File: src/rtl/hazard_scoreboard_pkg.sv
// Shared pipeline constants and types for the hazard scoreboard.
// Register-index width, register count, NOP encoding and load latency.
package hazard_scoreboard_pkg;
    localparam int REG_ADDR_W = 3;
    localparam int NUM_REGS   = 1 << REG_ADDR_W;
    localparam int LOAD_LAT   = 1;
    localparam int CNT_W      = 2;
    localparam int CD_W       = 2;
    localparam logic [31:0] NOP_INSTR = 32'h0000_0013;

    typedef logic [REG_ADDR_W-1:0] reg_idx_t;
endpackage

File: src/rtl/hazard_scoreboard_entry.sv
// One register's scoreboard state: forwarding countdown and outstanding writes.
// Issue beats flush on the countdown; pend moves by the net of reserve/wb/flush.
module sb_entry #(
    parameter int CNT_W = 2,
    parameter int CD_W  = 2
) (
    input  logic            clk,
    input  logic            rst,
    input  logic            set,
    input  logic [CD_W-1:0] set_val,
    input  logic            wb_dec,
    input  logic            flush,
    input  logic            flush_dec,
    output logic            busy,
    output logic [CNT_W-1:0] pend,
    output logic            ovf
);
    localparam logic [CNT_W-1:0] PEND_MAX = '1;

    logic [CD_W-1:0]  busy_cd;
    logic [CNT_W:0]   sum;
    logic [CNT_W:0]   down;
    logic [CNT_W-1:0] pend_nxt;

    assign busy = |busy_cd;
    assign ovf  = set & (pend == PEND_MAX) & ~wb_dec & ~flush_dec;

    // Net outstanding-write count, saturating high and flooring at zero.
    always_comb begin
        sum  = (CNT_W+1)'(pend) + (CNT_W+1)'(set);
        down = (CNT_W+1)'(wb_dec) + (CNT_W+1)'(flush_dec);
        pend_nxt = pend;
        if (ovf)
            pend_nxt = pend;
        else if (sum < down)
            pend_nxt = '0;
        else
            pend_nxt = CNT_W'(sum - down);
    end

    // Countdown and pending-count registers.
    always_ff @(posedge clk) begin
        if (rst) begin
            busy_cd <= '0;
            pend    <= '0;
        end else begin
            pend <= pend_nxt;
            if (set)
                busy_cd <= set_val;
            else if (flush)
                busy_cd <= '0;
            else if (busy_cd != '0)
                busy_cd <= busy_cd - 1'b1;
        end
    end
endmodule

File: src/rtl/hazard_scoreboard.sv
// Load-use hazard scoreboard between ID and ID/EX, released from WB.
// Stalls ID on unforwardable producers and bubbles ID/EX on stall or flush.
module hazard_scoreboard
    import hazard_scoreboard_pkg::*;
#(
    parameter int REG_ADDR_W = hazard_scoreboard_pkg::REG_ADDR_W,
    parameter int LOAD_LAT   = hazard_scoreboard_pkg::LOAD_LAT,
    parameter int CNT_W      = hazard_scoreboard_pkg::CNT_W
) (
    input  logic                  clk,
    input  logic                  rst,
    input  logic                  id_valid,
    input  logic [REG_ADDR_W-1:0] id_rs,
    input  logic [REG_ADDR_W-1:0] id_rt,
    input  logic                  id_rs_used,
    input  logic                  id_rt_used,
    input  logic [REG_ADDR_W-1:0] id_rd,
    input  logic                  id_reg_write,
    input  logic                  id_mem_read,
    input  logic                  ex_flush,
    input  logic                  wb_reg_write,
    input  logic [REG_ADDR_W-1:0] wb_rd,
    output logic                  stall,
    output logic                  id_issue,
    output logic                  ex_bubble,
    output logic                  sb_idle,
    output logic [15:0]           stall_cnt,
    output logic                  sb_overflow
);
    localparam int NREG = 1 << REG_ADDR_W;

    logic [NREG-1:0]       busy;
    logic [NREG-1:0]       pend_nz;
    logic [NREG-1:0]       ovf;
    logic                  wr;
    logic                  last_valid;
    logic [REG_ADDR_W-1:0] last_rd;
    logic                  last_pend_inc;
    logic [CD_W-1:0]       set_val;

    assign busy[0]    = 1'b0;
    assign pend_nz[0] = 1'b0;
    assign ovf[0]     = 1'b0;

    assign set_val = id_mem_read ? CD_W'(LOAD_LAT) : '0;

    genvar r;
    generate
        for (r = 1; r < NREG; r++) begin : g_ent
            logic [CNT_W-1:0] pend;
            logic             hit_fl;
            assign hit_fl = ex_flush & last_valid
                          & (last_rd == REG_ADDR_W'(r));
            sb_entry #(.CNT_W(CNT_W), .CD_W(CD_W)) u_ent (
                .clk       (clk),
                .rst       (rst),
                .set       (wr & (id_rd == REG_ADDR_W'(r))),
                .set_val   (set_val),
                .wb_dec    (wb_reg_write & (wb_rd == REG_ADDR_W'(r))),
                .flush     (hit_fl),
                .flush_dec (hit_fl & last_pend_inc),
                .busy      (busy[r]),
                .pend      (pend),
                .ovf       (ovf[r])
            );
            assign pend_nz[r] = |pend;
        end
    endgenerate

    assign stall = id_valid
                 & ((id_rs_used & busy[id_rs])
                 |  (id_rt_used & busy[id_rt]));
    assign id_issue = id_valid & ~stall;
    assign wr       = id_issue & id_reg_write & (id_rd != '0);
    assign sb_idle  = ~|pend_nz;

    // Last-issue record, bubble, stall counter and sticky overflow.
    always_ff @(posedge clk) begin
        if (rst) begin
            last_valid    <= 1'b0;
            last_rd       <= '0;
            last_pend_inc <= 1'b0;
            ex_bubble     <= 1'b0;
            stall_cnt     <= '0;
            sb_overflow   <= 1'b0;
        end else begin
            ex_bubble  <= stall | ex_flush;
            last_valid <= wr;
            if (wr) begin
                last_rd       <= id_rd;
                last_pend_inc <= ~ovf[id_rd];
            end
            if (stall && stall_cnt != 16'hFFFF)
                stall_cnt <= stall_cnt + 16'd1;
            if (|ovf)
                sb_overflow <= 1'b1;
        end
    end
endmodule

File: config.mk
export PLATFORM = ihp-sg13g2
export DESIGN_NAME = hazard_scoreboard
export DESIGN_NICKNAME = d
export VERILOG_FILES = /design/src/rtl/hazard_scoreboard_pkg.sv /design/src/rtl/hazard_scoreboard_entry.sv /design/src/rtl/hazard_scoreboard.sv
export SDC_FILE = /design/constraint.sdc
export NUM_CORES = 1
export LEC_CHECK = 0
export ABC_CLOCK_PERIOD_IN_PS = 3300
export BUFFER_PORTS_ARGS = -buffer_cell sg13g2_buf_2
export CAP_MARGIN = 20
export CORE_MARGIN = 20
export CORE_UTILIZATION = 65
export CTS_CLUSTER_DIAMETER = 40
export DETAILED_ROUTE_END_ITERATION = 6
export PLACE_DENSITY = 0.9
export SYNTH_ARGS = -nofsm -noshare
export SYNTH_HDL_FRONTEND = slang
export SYNTH_SLANG_ARGS = --single-unit
File: constraint.sdc
create_clock -name clk -period 3.3 [get_ports clk]
set_input_delay 0.66 -clock clk [delete_from_list [all_inputs] [get_ports clk]]
set_output_delay 0.66 -clock clk [all_outputs]
set_load 0.05 [all_outputs]
File: ihp-sg13g2_excerpts/config.mk
# Some lines of ihp-sg13g2/config.mk
# The design's config.mk overrides what is set with ?=.
export DONT_USE_CELLS += \
sg13g2_lgcp_1 \
sg13g2_sighold \
sg13g2_slgcp_1 \
sg13g2_dfrbp_2
export MIN_ROUTING_LAYER    ?= Metal2
export MAX_ROUTING_LAYER    ?= Metal5
File: ihp-sg13g2_excerpts/tech.lef
# Some lines of ihp-sg13g2/lef/sg13g2_tech.lef
LAYER Metal1
  TYPE ROUTING ;
  DIRECTION HORIZONTAL ;
  PITCH 0.42 ;
  WIDTH 0.16 ;
END Metal1
LAYER Metal2
  TYPE ROUTING ;
  DIRECTION VERTICAL ;
  PITCH 0.48 ;
  WIDTH 0.20 ;
END Metal2
LAYER Metal3
  TYPE ROUTING ;
  DIRECTION HORIZONTAL ;
  PITCH 0.42 ;
  WIDTH 0.20 ;
END Metal3
LAYER Metal4
  TYPE ROUTING ;
  DIRECTION VERTICAL ;
  PITCH 0.48 ;
  WIDTH 0.20 ;
END Metal4
LAYER Metal5
  TYPE ROUTING ;
  DIRECTION HORIZONTAL ;
  PITCH 0.42 ;
  WIDTH 0.20 ;
END Metal5
# Some lines of ihp-sg13g2/lef/sg13g2_stdcell.lef
SITE CoreSite
  CLASS CORE ;
  SIZE 0.48 BY 3.78 ;
END CoreSite
File: ihp-sg13g2_excerpts/setRC.tcl
# Some lines of ihp-sg13g2/setRC.tcl
# kohm/um and pF/um, for estimates until the routed wires are extracted.
set_layer_rc -layer Metal2 -resistance 2.53519E-03 -capacitance 1.69121E-04
set_layer_rc -layer Metal3 -resistance 1.54329E-03 -capacitance 1.82832E-04
set_layer_rc -layer Metal4 -resistance 6.31424E-04 -capacitance 1.66454E-04
set_layer_rc -layer Metal5 -resistance 6.84051E-04 -capacitance 8.57431E-05
set_wire_rc -signal -resistance 2.07259E-03 -capacitance 1.73072E-04
set_wire_rc -clock -resistance 2.48603E-03 -capacitance 1.44812E-04
File: ihp-sg13g2_excerpts/cells.lib
/* Excerpt of the cell library that the flow read, with its values unchanged. It holds, for a
   selection of cell families, the type with the most instances after synthesis of the first run. It
   also covers part of the worst setup path after layout of the first run. Some of that path's arcs
   have their delay table, with only the index points near the path's slews and loads. Of an arc's
   conditions, only those that set its delay on the path are kept. The other tables are samples, cut
   to their first index points. Other cells, attributes and tables are omitted. */
/* ihp-sg13g2/lib/sg13g2_stdcell_typ_1p20V_25C.lib */
library (sg13g2_stdcell_typ_1p20V_25C) {
  delay_model : table_lookup;
  capacitive_load_unit (1,pf);
  leakage_power_unit : "1pW";
  time_unit : "1ns";
  voltage_unit : "1V";
  input_threshold_pct_fall : 50;
  input_threshold_pct_rise : 50;
  nom_temperature : 25;
  nom_voltage : 1.2;
  output_threshold_pct_fall : 50;
  output_threshold_pct_rise : 50;
  slew_lower_threshold_pct_fall : 20;
  slew_lower_threshold_pct_rise : 20;
  slew_upper_threshold_pct_fall : 80;
  slew_upper_threshold_pct_rise : 80;
  operating_conditions (sg13g2_stdcell_typ_1p20V_25C) {
    process : 1;
    temperature : 25;
    voltage : 1.2;
  }
  power_lut_template (POWER_7x7ds1) {
    variable_1 : input_transition_time;
    variable_2 : total_output_net_capacitance;
  }
  lu_table_template (TIMING_DELAY_7x7ds1) {
    variable_1 : input_net_transition;
    variable_2 : total_output_net_capacitance;
  }
  power_lut_template (passive_POWER_7x1ds1) {
    variable_1 : input_transition_time;
  }
  cell (sg13g2_a21o_1) {
    area : 12.7008;
    pin (X) {
      direction : "output";
      function : "((A1*A2)+B1)";
      timing () {
        related_pin : "A1";
        timing_sense : positive_unate;
        timing_type : combinational;
        when : "!B1";
        cell_rise (TIMING_DELAY_7x7ds1) {
          index_1 ("0.174, 0.3294, 0.6408");
          index_2 ("0.001, 0.0234, 0.039");
          values ( \
            "0.142067, 0.214006, 0.258032", \
            "0.179515, 0.252822, 0.297045", \
            "0.23237, 0.310828, 0.354629" \
          );
        }
      }
    }
    pin (A1) {
      direction : "input";
      capacitance : 0.00271758;
    }
    pin (A2) {
      direction : "input";
      capacitance : 0.00280734;
    }
    pin (B1) {
      direction : "input";
      capacitance : 0.00263163;
    }
  }
  cell (sg13g2_a21oi_1) {
    area : 9.072;
    cell_leakage_power : 114.477;
    pin (Y) {
      direction : "output";
      function : "!((A1*A2)+B1)";
      internal_power () {
        related_pin : "B1";
        rise_power (POWER_7x7ds1) {
          index_1 ("0.0186, 0.0966, 0.174");
          index_2 ("0.001, 0.0234");
          values ( \
            "0.00220478, 0.00264468", \
            "0.00214634, 0.00240001", \
            "0.00229774, 0.00232475" \
          );
        }
      }
    }
    pin (A1) {
      direction : "input";
      capacitance : 0.00301392;
    }
    pin (A2) {
      direction : "input";
      capacitance : 0.00304949;
    }
    pin (B1) {
      direction : "input";
      capacitance : 0.00287829;
    }
  }
  cell (sg13g2_a22oi_1) {
    area : 10.8486;
    pin (Y) {
      direction : "output";
      function : "!((A1*A2)+(B1*B2))";
      timing () {
        related_pin : "A2";
        timing_sense : negative_unate;
        timing_type : combinational;
        when : "(A1 * B1)";
        cell_rise (TIMING_DELAY_7x7ds1) {
          index_1 ("0.0186, 0.0966");
          index_2 ("0.0234, 0.039, 0.0648");
          values ( \
            "0.19217, 0.281642, 0.430346", \
            "0.225951, 0.315976, 0.46448" \
          );
        }
      }
    }
    pin (A1) {
      direction : "input";
      capacitance : 0.00310361;
    }
    pin (A2) {
      direction : "input";
      capacitance : 0.00309569;
    }
    pin (B1) {
      direction : "input";
      capacitance : 0.00303787;
    }
    pin (B2) {
      direction : "input";
      capacitance : 0.00301539;
    }
  }
  cell (sg13g2_and2_1) {
    area : 9.072;
    pin (X) {
      direction : "output";
      function : "(A*B)";
      timing () {
        related_pin : "B";
        timing_sense : positive_unate;
        timing_type : combinational;
        cell_rise (TIMING_DELAY_7x7ds1) {
          index_1 ("0.0186, 0.0966, 0.174");
          index_2 ("0.001, 0.0234");
          values ( \
            "0.0708644, 0.139707", \
            "0.101782, 0.171414", \
            "0.12286, 0.19369" \
          );
        }
      }
    }
    pin (A) {
      direction : "input";
      capacitance : 0.00254256;
    }
    pin (B) {
      direction : "input";
      capacitance : 0.00253612;
    }
  }
  cell (sg13g2_buf_2) {
    area : 9.072;
    pin (X) {
      direction : "output";
      function : "A";
      timing () {
        related_pin : "A";
        timing_sense : positive_unate;
        timing_type : combinational;
        cell_rise (TIMING_DELAY_7x7ds1) {
          index_1 ("0.0186, 0.0966");
          index_2 ("0.0468, 0.078, 0.1296");
          values ( \
            "0.126202, 0.169967, 0.241918", \
            "0.164723, 0.20844, 0.280341" \
          );
        }
        cell_fall (TIMING_DELAY_7x7ds1) {
          index_1 ("0.0186, 0.0966, 0.174");
          index_2 ("0.001, 0.0468");
          values ( \
            "0.0610477, 0.122568", \
            "0.0973287, 0.160149", \
            "0.121182, 0.185907" \
          );
        }
      }
    }
    pin (A) {
      direction : "input";
      capacitance : 0.00261926;
    }
  }
  cell (sg13g2_dfrbpq_1) {
    area : 48.9888;
    cell_leakage_power : 510.516;
    pin (Q) {
      direction : "output";
      function : "IQ";
    }
    pin (CLK) {
      direction : "input";
      capacitance : 0.00276968;
      internal_power () {
        rise_power (passive_POWER_7x1ds1) {
          index_1 ("0.0186, 0.0966");
          values ( \
            "0.0110468, 0.0106605" \
          );
        }
      }
    }
    pin (D) {
      direction : "input";
      capacitance : 0.00141962;
    }
    pin (RESET_B) {
      direction : "input";
      capacitance : 0.00508666;
    }
    ff (IQ,IQN) {
      clear : "RESET_B'";
      clocked_on : "CLK";
      next_state : "D";
    }
  }
  cell (sg13g2_inv_1) {
    area : 5.4432;
    cell_leakage_power : 63.0032;
    pin (Y) {
      direction : "output";
      function : "!(A)";
      timing () {
        related_pin : "A";
        timing_sense : negative_unate;
        timing_type : combinational;
        cell_rise (TIMING_DELAY_7x7ds1) {
          index_1 ("0.0186, 0.0966, 0.174");
          index_2 ("0.001, 0.0234");
          values ( \
            "0.0205647, 0.0848969", \
            "0.0398334, 0.127379", \
            "0.0494593, 0.16103" \
          );
        }
      }
    }
    pin (A) {
      direction : "input";
      capacitance : 0.00286745;
    }
  }
  cell (sg13g2_mux2_1) {
    area : 18.144;
    pin (X) {
      direction : "output";
      function : "(!S*A0)+(S*A1)";
      timing () {
        related_pin : "S";
        timing_sense : negative_unate;
        timing_type : combinational;
        when : "(A0 * !A1)";
        cell_fall (TIMING_DELAY_7x7ds1) {
          index_1 ("0.0186, 0.0966");
          index_2 ("0.001, 0.0234");
          values ( \
            "0.138607, 0.204684", \
            "0.171992, 0.237997" \
          );
        }
      }
    }
    pin (A0) {
      direction : "input";
      capacitance : 0.00278055;
    }
    pin (A1) {
      direction : "input";
      capacitance : 0.00288461;
    }
    pin (S) {
      direction : "input";
      capacitance : 0.00505031;
    }
  }
  cell (sg13g2_nand2_1) {
    area : 7.2576;
    cell_leakage_power : 81.2456;
    pin (Y) {
      direction : "output";
      function : "!(A*B)";
    }
    pin (A) {
      direction : "input";
      capacitance : 0.00288593;
    }
    pin (B) {
      direction : "input";
      capacitance : 0.00297812;
    }
  }
  cell (sg13g2_nor2_1) {
    area : 7.2576;
    cell_leakage_power : 82.9235;
    pin (Y) {
      direction : "output";
      function : "!(A+B)";
    }
    pin (A) {
      direction : "input";
      capacitance : 0.00304068;
    }
    pin (B) {
      direction : "input";
      capacitance : 0.00291906;
    }
  }
}
# Cells and area after synthesis of the first run, for the excerpt's cell types
[synth_cells_by_type]
columns = ["cell_type", "n", "total_area_um2"]
rows = [
  ["dfrbpq_1", 51, 2498.4],
  ["nor2_1", 48, 348.4],
  ["a21oi_1", 40, 362.9],
  ["nand2_1", 32, 232.2],
  ["inv_1", 30, 163.3],
  ["and2_1", 18, 163.3],
  ["mux2_1", 12, 217.7],
  ["a22oi_1", 11, 119.3],
  ["buf_2", 7, 63.5],
  ["a21o_1", 4, 50.8],
  ["types not in the excerpt (24)", 224, 2353.3],
  ["total", 477, 6573.2],
]

# Cell delays on the worst setup path of the routed design of the first run
# Loads are pin plus wire capacitance. Wire resistance can move a delay away from a plain table lookup.
[layout_launch]
path_type = "input-to-output"
port_arrival_ns = 0.6600
[layout_arcs]
columns = ["cell_type", "pins", "edge_in_out", "input_wire_delay_ns", "in_slew_ns", "fanout", "load_pF", "cell_delay_ns"]
rows = [
  ["buf_2", "A to X", "fall to fall", 0.0000, 0.0001, 5, 0.0197, 0.0774],
  ["inv_1", "A to Y", "fall to rise", 0.0002, 0.0415, 2, 0.0113, 0.0588],
  ["mux2_1", "S to X", "rise to fall", 0.0001, 0.0557, 1, 0.0041, 0.1638],
  ["a22oi_1", "A2 to Y", "fall to rise", 0.0000, 0.0382, 7, 0.0271, 0.2216],
  ["a21o_1", "A1 to X", "rise to rise", 0.0001, 0.2541, 6, 0.0273, 0.2449],
  ["and2_1", "B to X", "rise to rise", 0.0004, 0.1211, 3, 0.0126, 0.1447],
  ["buf_2", "A to X", "rise to rise", 0.0001, 0.0635, 1, 0.0523, 0.1556],
]
[layout_capture]
arrival_ns = 1.7283
t_required_ns = 2.6400
path_slack_ns = 0.9117

==> results of run 1 <==
-- power by group --
| group | internal, mW | switching [mW] |
|---|---|---|
| Clock | 0.105 | 0.142 |
| Combinational | 0.0312 | 0.0656 |
| Sequential | 0.840 | 0.00538 |
-- registers in the layout, summed over array words and instances (netlist names) --
name / cells
g_ent.u_ent.busy_cd: 14
last_pend_inc: 1
g_ent.u_ent.pend: 14
ex_bubble: 1
stall_cnt: 16
last_valid: 1
last_rd: 3
sb_overflow: 1
-- logic make-up (layout without fill, tap and decap cells) --
group                  after synthesis  count (layout)  synth area share (%)
buffers and inverters               65             105                  7.01
multiplexers                        13              13                  3.89
other                                1              51                 0.110
AO/OA/AOI/OAI                       92              92                  13.9
XOR/XNOR                            12              12                  2.65
AND/OR/NAND/NOR                    243             243                  34.4
flip-flops                          51              51                  38.0
-- per-layer routing --
| metal | vias up | routed length [um] | track usage, % | share of wire (%) |
|---|---|---|---|---|
| Metal1 | 1827 | - | - | - |
| Metal2 | 1613 | 7110 | 25.1 | 52 |
| Metal3 | 167 | 5580 | 13.6 | 41 |
| Metal4 | 2 | 915 | 0.310 | 6.7 |
| Metal5 | - | 3 | 0 | 0.022 |
-- final timing paths --
path / start / to / slack (ps) / cells past startpoint
setup / recovery: id_rt[2] / stall / 910 / 7
hold / removal: sb_overflow$_SDFFE_PP0P_ / sb_overflow$_SDFFE_PP0P_ / 310 / 2
setup reg to reg: stall_cnt[0]$_SDFFE_PP0P_ / stall_cnt[5]$_SDFFE_PP0P_ / 1280 / 7
hold reg to reg: sb_overflow$_SDFFE_PP0P_ / sb_overflow$_SDFFE_PP0P_ / 310 / 2
-- metrics by stage --
| step | cell area, um^2 | setup slack [ps] | util (%) | hold slack, ps | power (mW) |
|---|---|---|---|---|---|
| floorplan | 6940 | 1080 | - | 266 | 0.925 |
| global placement | 7160 | 972 | 75.5 | 278 | 0.947 |
| detailed placement | 7160 | 924 | 75.5 | 292 | 0.952 |
| CTS | 7310 | 918 | 77.1 | 306 | 1.19 |
| global route | 7310 | 822 | 77.1 | 320 | 1.22 |
| finish | 7310 | 912 | 77.1 | 311 | 1.19 |
-- worst reg2reg max path, stage delays in order (launching register included) --
cell      delay, ps
dfrbpq_1        260
nand3_1         200
nor4_2          290
and4_2          280
nand4_1         340
and3_1          260
and4_1          140
mux2_1          130
-- cells in the final DEF (no fill, tap or decap), types with 3 or more instances in the layout --
cell	synthesis	final
or2_1	8	8
buf_1	25	20
or3_1	7	7
nand4_1	17	17
inv_1	30	35
and3_1	10	10
buf_2	7	41
nand3_1	24	24
nand2b_1	12	12
tiehi	1	51
a21oi_1	40	40
and4_1	6	6
mux2_1	12	12
nand2_1	32	32
nand3b_1	3	3
nor3_1	20	20
o21ai_1	29	29
nor2_1	48	48
xnor2_1	5	5
nor4_1	15	15
buf_4	2	9
a22oi_1	11	11
dfrbpq_1	51	51
nor2b_1	18	18
nor3_2	3	3
a21o_1	4	4
xor2_1	7	7
a221oi_1	7	7
and2_1	18	18
-- layout make-up --
cell class | instances | area, um^2
multi-input combinational | 360 | 3610
sequential | 51 | 2500
fill | 442 | 2170
timing repair buffer | 61 | 517
tie | 51 | 370
inverter | 30 | 163
clock buffer | 9 | 131
clock inverter | 5 | 27.2
==> impl_metrics.csv, run 1 <==
group,metric,value,unit
clocking,cts_buffers,9,
synthesis,ys_types,34,
sta,final_max_slew_viol_count,0,
clocking,root_buffer,"buf_4",
die,rows,25,
grt,grt_pass1_wl,21.2,mm
power,ir_drop,4.46,mV
critical_path,cpPeakStageDelay,240,ps
critical_path,cp_slowest_cell,"a21o_1",
synthesis,synth_seq_cells,51,
grt,grt_pass1_vias,3467,
final_layout,fin_nets,585,
routing,drc,0,
synthesis,yosys-top-cells-area,"dfrbpq_1 38%, a21oi_1 5.5%, nor2_1 5.3%, o21ai_1 4.0%, nand2_1 3.5%",
grt,antenna_found_initial,0,
die,dieHeight,141,um
sta,drv_fanout,0,
critical_path,required,2640,ps
final_layout,num_antenna_cells,0,
grt,overflow,0,
clocking,cts_tree,"built",
critical_path,crit_arrival,1730,ps
placement,gp_congestion,0.519,
critical_path,cp-end-kind,"primary output",
grt,grt.total_usage,9.38,%
outcome,status,"completed",
synthesis,mappedNetlistArea,6570,um^2
synthesis,post-synth-top-area-cell,"dfrbpq_1",
sta,rsz0062_at_grt,"no",
final_layout,fin_cells,567,
sta,tightestPinTransition,544,ps
critical_path,cp-start-kind,"input pin",
die,nWellTaps,0,
sta,fin_crit,2390,ps
power,p_per_area,163,nW/um^2
critical_path,crit_family,"compound AO/OA/AOI/OAI gates",
sta,max_slew_margin,78.3,%
die,io_pins,42,
sta,finClkSkew,10.3,ps
clocking,holdBufCountCts,0,
synthesis,yosysSeqAreaShare,38.0,%
critical_path,worstPathMaxFanout,7,
die,die_area,19800,um^2
grt,grt_start_max_net_pins,9,
sta,finalSetupViolCount,0,
synthesis,ys.flop_type,"dfrbpq_1",
critical_path,cp.buffers_inverters,3,
routing,num_vias,3609,
routing,dr.first_iter.drc_count,293,
power,power_leakage,165,nW
routing,wl_per_cell,24.0,um
synthesis,yosysWarningCount,1,
die,coreArea,9480,um^2
clocking,cts-resized-gates,0,
die,initial_utilization,69.3,%
routing,wirelength,13.6,mm
synthesis,syn_area_per_cell,13.8,um^2
clocking,cts_setup_buffers,0,
die,die_width,141,um
critical_path,crit_path_frequent_cell,"buf_2",
final_layout,drive_gt1_share,9.88,%
placement,dp.cells,553,
routing,ant_nets,0,
routing,avgViaCountPerCell,6.37,
min_path,hp-class,"flip-flop to flip-flop",
clocking,h-tree-depth,3,
sta,setup_tns,0,ps
sta,fmax,0.419,GHz
clocking,ctsLongestPathBuffers,2,
clocking,cts.sinks,51,
synthesis,yosysMostFrequentCell,"dfrbpq_1",
placement,portBuffers,41,
critical_path,crit_chain,"buf_2, inv_1, mux2_1, a22oi_1, a21o_1, and2_1, buf_2",
synthesis,syn_inst,477,
routing,first_pass_iters,4,
final_layout,syn_to_final_growth,11.3,%
synthesis,synth_commonest_cells,"51 x dfrbpq_1, 48 x nor2_1, 40 x a21oi_1",
job,maxCapViolCount,0,
sta,finalHoldViolations,0,
critical_path,criticalPathCategory,"input pin to primary output",
synthesis,synth_top_cell_area_share,38.0,%
placement,post-dp-hpwl,11.1,mm
sta,post-route-period-util,72.4,%
clocking,path_clk_slew,50,ps
clocking,clkLatencyLatePin,240,ps
No activity file was read; power rests on OpenSTA's default activity.
==> run 2: changes to the inputs <==
ABC_CLOCK_PERIOD_IN_PS = 2250   (was 3300)
CORE_UTILIZATION = 60   (was 65)
PLACE_DENSITY = 0.84   (was 0.9)
clock period = 2.25 ns   (was 3.3 ns; I/O delays follow)
==> impl_metrics.csv, run 2 (synthesis gave the netlist of run 1 again) <==
group,metric,value,unit
power,power_leakage,203,nW
clocking,cts-resized-gates,0,
critical_path,criticalPathCategory,"input pin to primary output",
sta,fin_ws,237,ps
sta,fmax,0.497,GHz
grt,grt_start_max_net_pins,9,
final_layout,final_cell_area,7350,um^2
placement,post-dp-hpwl,11.0,mm
placement,gp_congestion,0.545,
final_layout,final_cell_mix,"51 x dfrbpq_1, 51 x tiehi, 48 x nor2_1, 41 x buf_2, 40 x a21oi_1",
routing,num_vias,3619,
sta,drv_fanout,0,
sta,tightestPinTransition,572,ps
die,die_area,20900,um^2
power,p_per_area,239,nW/um^2
placement,dp_slack,266,ps
grt,grt_pass1_vias,3480,
sta,final_max_slew_viol_count,0,
die,initial_utilization,64.2,%
routing,first_pass_iters,5,
final_layout,regMostFlops,"stall_cnt",
placement,portBuffers,41,
placement,dp.cells,558,
grt,overflow,0,
routing,ant_nets,0,
final_layout,drive_gt1_share,9.79,%
clocking,clkLatencyLatePin,240,ps
placement,dpl_cell_area,7190,um^2
clocking,cts_setup_buffers,0,
routing,drc,0,
final_layout,biggestRegsByFlops,"stall_cnt (16), g_ent.u_ent.busy_cd (14), g_ent.u_ent.pend (14)",
sta,fin_crit,2010,ps
critical_path,required,1800,ps
sta,max_slew_margin,77.2,%
sta,finalSetupViolCount,0,
sta,rsz0062_at_grt,"no",
grt,grt_pass1_wl,21.7,mm
critical_path,r2r_slack,530,ps
final_layout,fin_cells,572,
final_layout,fill_cells,534,
grt,grt.total_usage,8.84,%
die,rows,26,
critical_path,crit_arrival,1560,ps
job,maxCapViolCount,0,
sta,finClkSkew,10.2,ps
clocking,cts_tree,"built",
die,dieHeight,145,um
power,ir_drop,2.06,mV
routing,dr.first_iter.drc_count,211,
routing,wirelength,13.7,mm
sta,post-route-period-util,89.4,%
critical_path,reg2regPathDepth,8,
sta,setup_tns,0,ps
power,power,1.75,mW
final_layout,num_antenna_cells,0,
clocking,ctsLongestPathBuffers,2,
die,coreArea,10200,um^2
critical_path,worstPathMaxFanout,7,
clocking,h-tree-depth,3,
clocking,root_buffer,"buf_4",
clocking,cts.sinks,51,
clocking,cts_buffers,9,
final_layout,syn_to_final_growth,11.8,%
die,io_pins,42,
min_path,hold_path_depth,2,
die,die_width,145,um
final_layout,largest_register_ffs,16,
min_path,hp-class,"flip-flop to flip-flop",
critical_path,cp-end-kind,"primary output",
die,nWellTaps,0,
critical_path,cp-start-kind,"input pin",
clocking,holdBufCountCts,0,
routing,wl_per_cell,23.9,um
routing,avgViaCountPerCell,6.33,
final_layout,fin_nets,590,
outcome,status,"completed",
clocking,path_clk_slew,60,ps
sta,finalHoldViolations,0,
grt,antenna_found_initial,0,
-- run 2: changes by cell type in the layout (fill, tap and decap cells not counted) --
| cell | before | now |
|---|---|---|
| buf_1 | 20 | 25 |
-- run 2: final cells by class --
type | count | area, um^2 | area share [%]
Sequential cell | 51 | 2500 | 34.0
Tie cell | 51 | 370 | 5.04
Multi-Input combinational cell | 360 | 3610 | 49.1
Clock inverter | 5 | 27.2 | 0.370
Clock buffer | 9 | 131 | 1.78
Inverter | 30 | 163 | 2.22
Timing Repair Buffer | 66 | 553 | 7.53
-- run 2: per-layer routing --
layer	vias to the layer above	track usage (%)	wire, um
Metal1	1845	-	-
Metal5	-	0	15
Metal3	144	13.2	5780
Metal4	3	0	739
Metal2	1627	23.4	7130
-- run 2: worst max-delay path, stage by stage --
cell and delay (ps):
buf_2 70, inv_1 60, mux2_1 160, a22oi_1 240, a21o_1 260, and2_1 150
buf_2 160
-- run 2: worst paths after layout --
check                                           end                                   start
max reg2reg     g_ent[2].u_ent.pend[1]$_SDFFE_PP0N_  g_ent[7].u_ent.busy_cd[0]$_SDFFE_PP0P_
min reg2reg  g_ent[7].u_ent.busy_cd[1]$_SDFFE_PP0P_  g_ent[7].u_ent.busy_cd[0]$_SDFFE_PP0P_
min          g_ent[7].u_ent.busy_cd[1]$_SDFFE_PP0P_  g_ent[7].u_ent.busy_cd[0]$_SDFFE_PP0P_
max                                           stall                                id_rt[2]
-- run 2: per-stage QoR --
stage | util, % | hold WS, ps
floorplan | - | 266
global placement | 70.3 | 277
detailed placement | 70.3 | 289
CTS | 71.8 | 305
global route | 71.8 | 319
finish | 71.8 | 306
-- run 2: power by group --
part	internal, mW	switching, mW
Combinational	0.0464	0.0954
Clock	0.155	0.218
Sequential	1.23	0.00798
Total	1.43	0.322
==> run 3: changes to the inputs <==
ABC_CLOCK_PERIOD_IN_PS = 1920   (was 2250)
SKIP_LAST_GASP = 1   (was unset)
clock period = 1.92 ns   (was 2.25 ns; I/O delays follow)
==> impl_metrics.csv, run 3 (synthesis gave the netlist of run 1 again) <==
group,metric,value,unit
power,power_leakage,207,nW
min_path,hold_path_depth,2,
grt,grt.total_usage,8.52,%
final_layout,final_cell_mix,"51 x dfrbpq_1, 51 x tiehi, 48 x nor2_1, 43 x buf_2, 39 x a21oi_1",
clocking,cts_buffers,9,
job,maxCapViolCount,0,
routing,drc,0,
final_layout,largest_register_ffs,16,
sta,fin_crit,1810,ps
routing,dr.first_iter.drc_count,217,
clocking,holdBufCountCts,0,
final_layout,syn_to_final_growth,12.6,%
routing,num_vias,3599,
final_layout,num_antenna_cells,0,
clocking,cts.sinks,51,
final_layout,fin_nets,596,
critical_path,crit_chain,"nor2_1, mux4_1, a221oi_1, a21o_1, and2_1, buf_2",
min_path,whs_endpoint,"g_ent[4].u_ent.busy_cd[1]$_SDFFE_PP0P_",
sta,hold_ws,298,ps
sta,setup_tns,0,ps
grt,overflow,0,
sta,rsz0062_at_grt,"yes",
critical_path,cp-end-kind,"primary output",
sta,post-route-period-util,94.5,%
placement,gp_congestion,0.551,
critical_path,cpPeakStageDelay,210,ps
die,die_width,145,um
grt,grt_start_max_net_pins,9,
critical_path,r2r_start,"stall_cnt[0]$_SDFFE_PP0P_",
critical_path,r2r_slack,180,ps
clocking,path_clk_slew,50,ps
critical_path,crit_arrival,1430,ps
grt,antenna_found_initial,0,
min_path,hp-class,"flip-flop to flip-flop",
routing,wl_per_cell,22.7,um
routing,avgViaCountPerCell,6.23,
grt,grt_pass1_vias,3449,
die,dieHeight,145,um
outcome,status,"completed",
critical_path,cp-start-kind,"flip-flop",
clocking,cts-resized-gates,0,
routing,ant_nets,0,
sta,finClkSkew,9.26,ps
clocking,cts_setup_buffers,0,
clocking,ctsLongestPathBuffers,2,
placement,post-dp-hpwl,10.5,mm
critical_path,reg2regPathDepth,7,
sta,finalSetupViolCount,0,
die,rows,26,
final_layout,drive_gt1_share,10.2,%
clocking,clkLatencyLatePin,240,ps
critical_path,required,1540,ps
final_layout,biggestRegsByFlops,"stall_cnt (16), g_ent.u_ent.busy_cd (14), g_ent.u_ent.pend (14)",
min_path,min_from,"g_ent[4].u_ent.busy_cd[0]$_SDFFE_PP0P_",
placement,portBuffers,41,
die,nWellTaps,0,
die,initial_utilization,64.2,%
critical_path,criticalPathCategory,"flip-flop to primary output",
sta,finalHoldViolations,0,
critical_path,cp_slowest_cell,"dfrbpq_1",
critical_path,timing.rr.end,"stall_cnt[5]$_SDFFE_PP0P_",
sta,fmax,0.551,GHz
die,coreArea,10200,um^2
sta,max_slew_margin,84.2,%
power,ir_drop,3.78,mV
die,die_area,20900,um^2
sta,tightestPinTransition,397,ps
clocking,root_buffer,"buf_4",
routing,wirelength,13.1,mm
clocking,cts_tree,"built",
final_layout,regMostFlops,"stall_cnt",
routing,first_pass_iters,4,
power,p_per_area,276,nW/um^2
die,io_pins,42,
critical_path,worstPathMaxFanout,5,
clocking,h-tree-depth,3,
grt,grt_pass1_wl,20.9,mm
sta,final_max_slew_viol_count,0,
sta,drv_fanout,0,
run 3: changes by cell type in the layout (fill, tap and decap cells not counted), sizes merged:
cell / change
buf: +6
run 3: worst max path at each step:
stage / start / to / slack (ps) / cells past startpoint
final: g_ent[7].u_ent.busy_cd[0]$_SDFFE_PP0P_ / stall / 110 / 6
after global routing: g_ent[7].u_ent.busy_cd[0]$_SDFFE_PP0P_ / stall / -8 / 6
after CTS: g_ent[7].u_ent.busy_cd[0]$_SDFFE_PP0P_ / id_issue / 100 / 6
after detailed placement: id_rt[0] / id_issue / 170 / 7
after global placement: id_rs[1] / stall / 200 / 6
after floorplan: id_rt[2] / id_issue / 250 / 7
run 3: routing by layer:
metal	up-vias	routed length [um]	GRT usage, %
Metal1	1855	-	-
Metal2	1625	6660	21.3
Metal4	0	646	0.175
Metal3	119	5780	13.5
Metal5	-	0	0
run 3: worst max-delay path: cells and delay by family, from the launching register on:
| family | cells | cell delay (ps) |
|---|---|---|
| DFF | 1 | 210 |
| and+or+nand+nor | 2 | 210 |
| AOI/OAI and AO/OA | 2 | 410 |
| muxes | 1 | 210 |
| buffers and inverters | 1 | 150 |
run 3: layout make-up:
class / count / area (um^2)
Sequential cell: 51 / 2500
Fill cell: 493 / 2830
Clock inverter: 5 / 27.2
Timing Repair Buffer: 72 / 601
Multi-Input combinational cell: 360 / 3610
Inverter: 30 / 163
Tie cell: 51 / 370
Clock buffer: 9 / 131
run 3: power breakdown:
part	internal (mW)	switching [mW]
logic	0.0553	0.110
clock network	0.181	0.246
registers	1.44	0.00945
total	1.68	0.365
run 3: per-stage QoR:
stage | setup WS [ps] | power [mW] | cells | utilization (%) | area, um^2
after floorplan | 249 | 1.59 | 527 | - | 6940
after global placement | 196 | 1.63 | 564 | 70.7 | 7240
after detailed placement | 166 | 1.64 | 564 | 70.7 | 7240
after CTS | 98.5 | 2.05 | 578 | 72.3 | 7400
after global routing | -7.92 | 2.11 | 578 | 72.3 | 7400
final | 105 | 2.05 | 578 | 72.3 | 7400
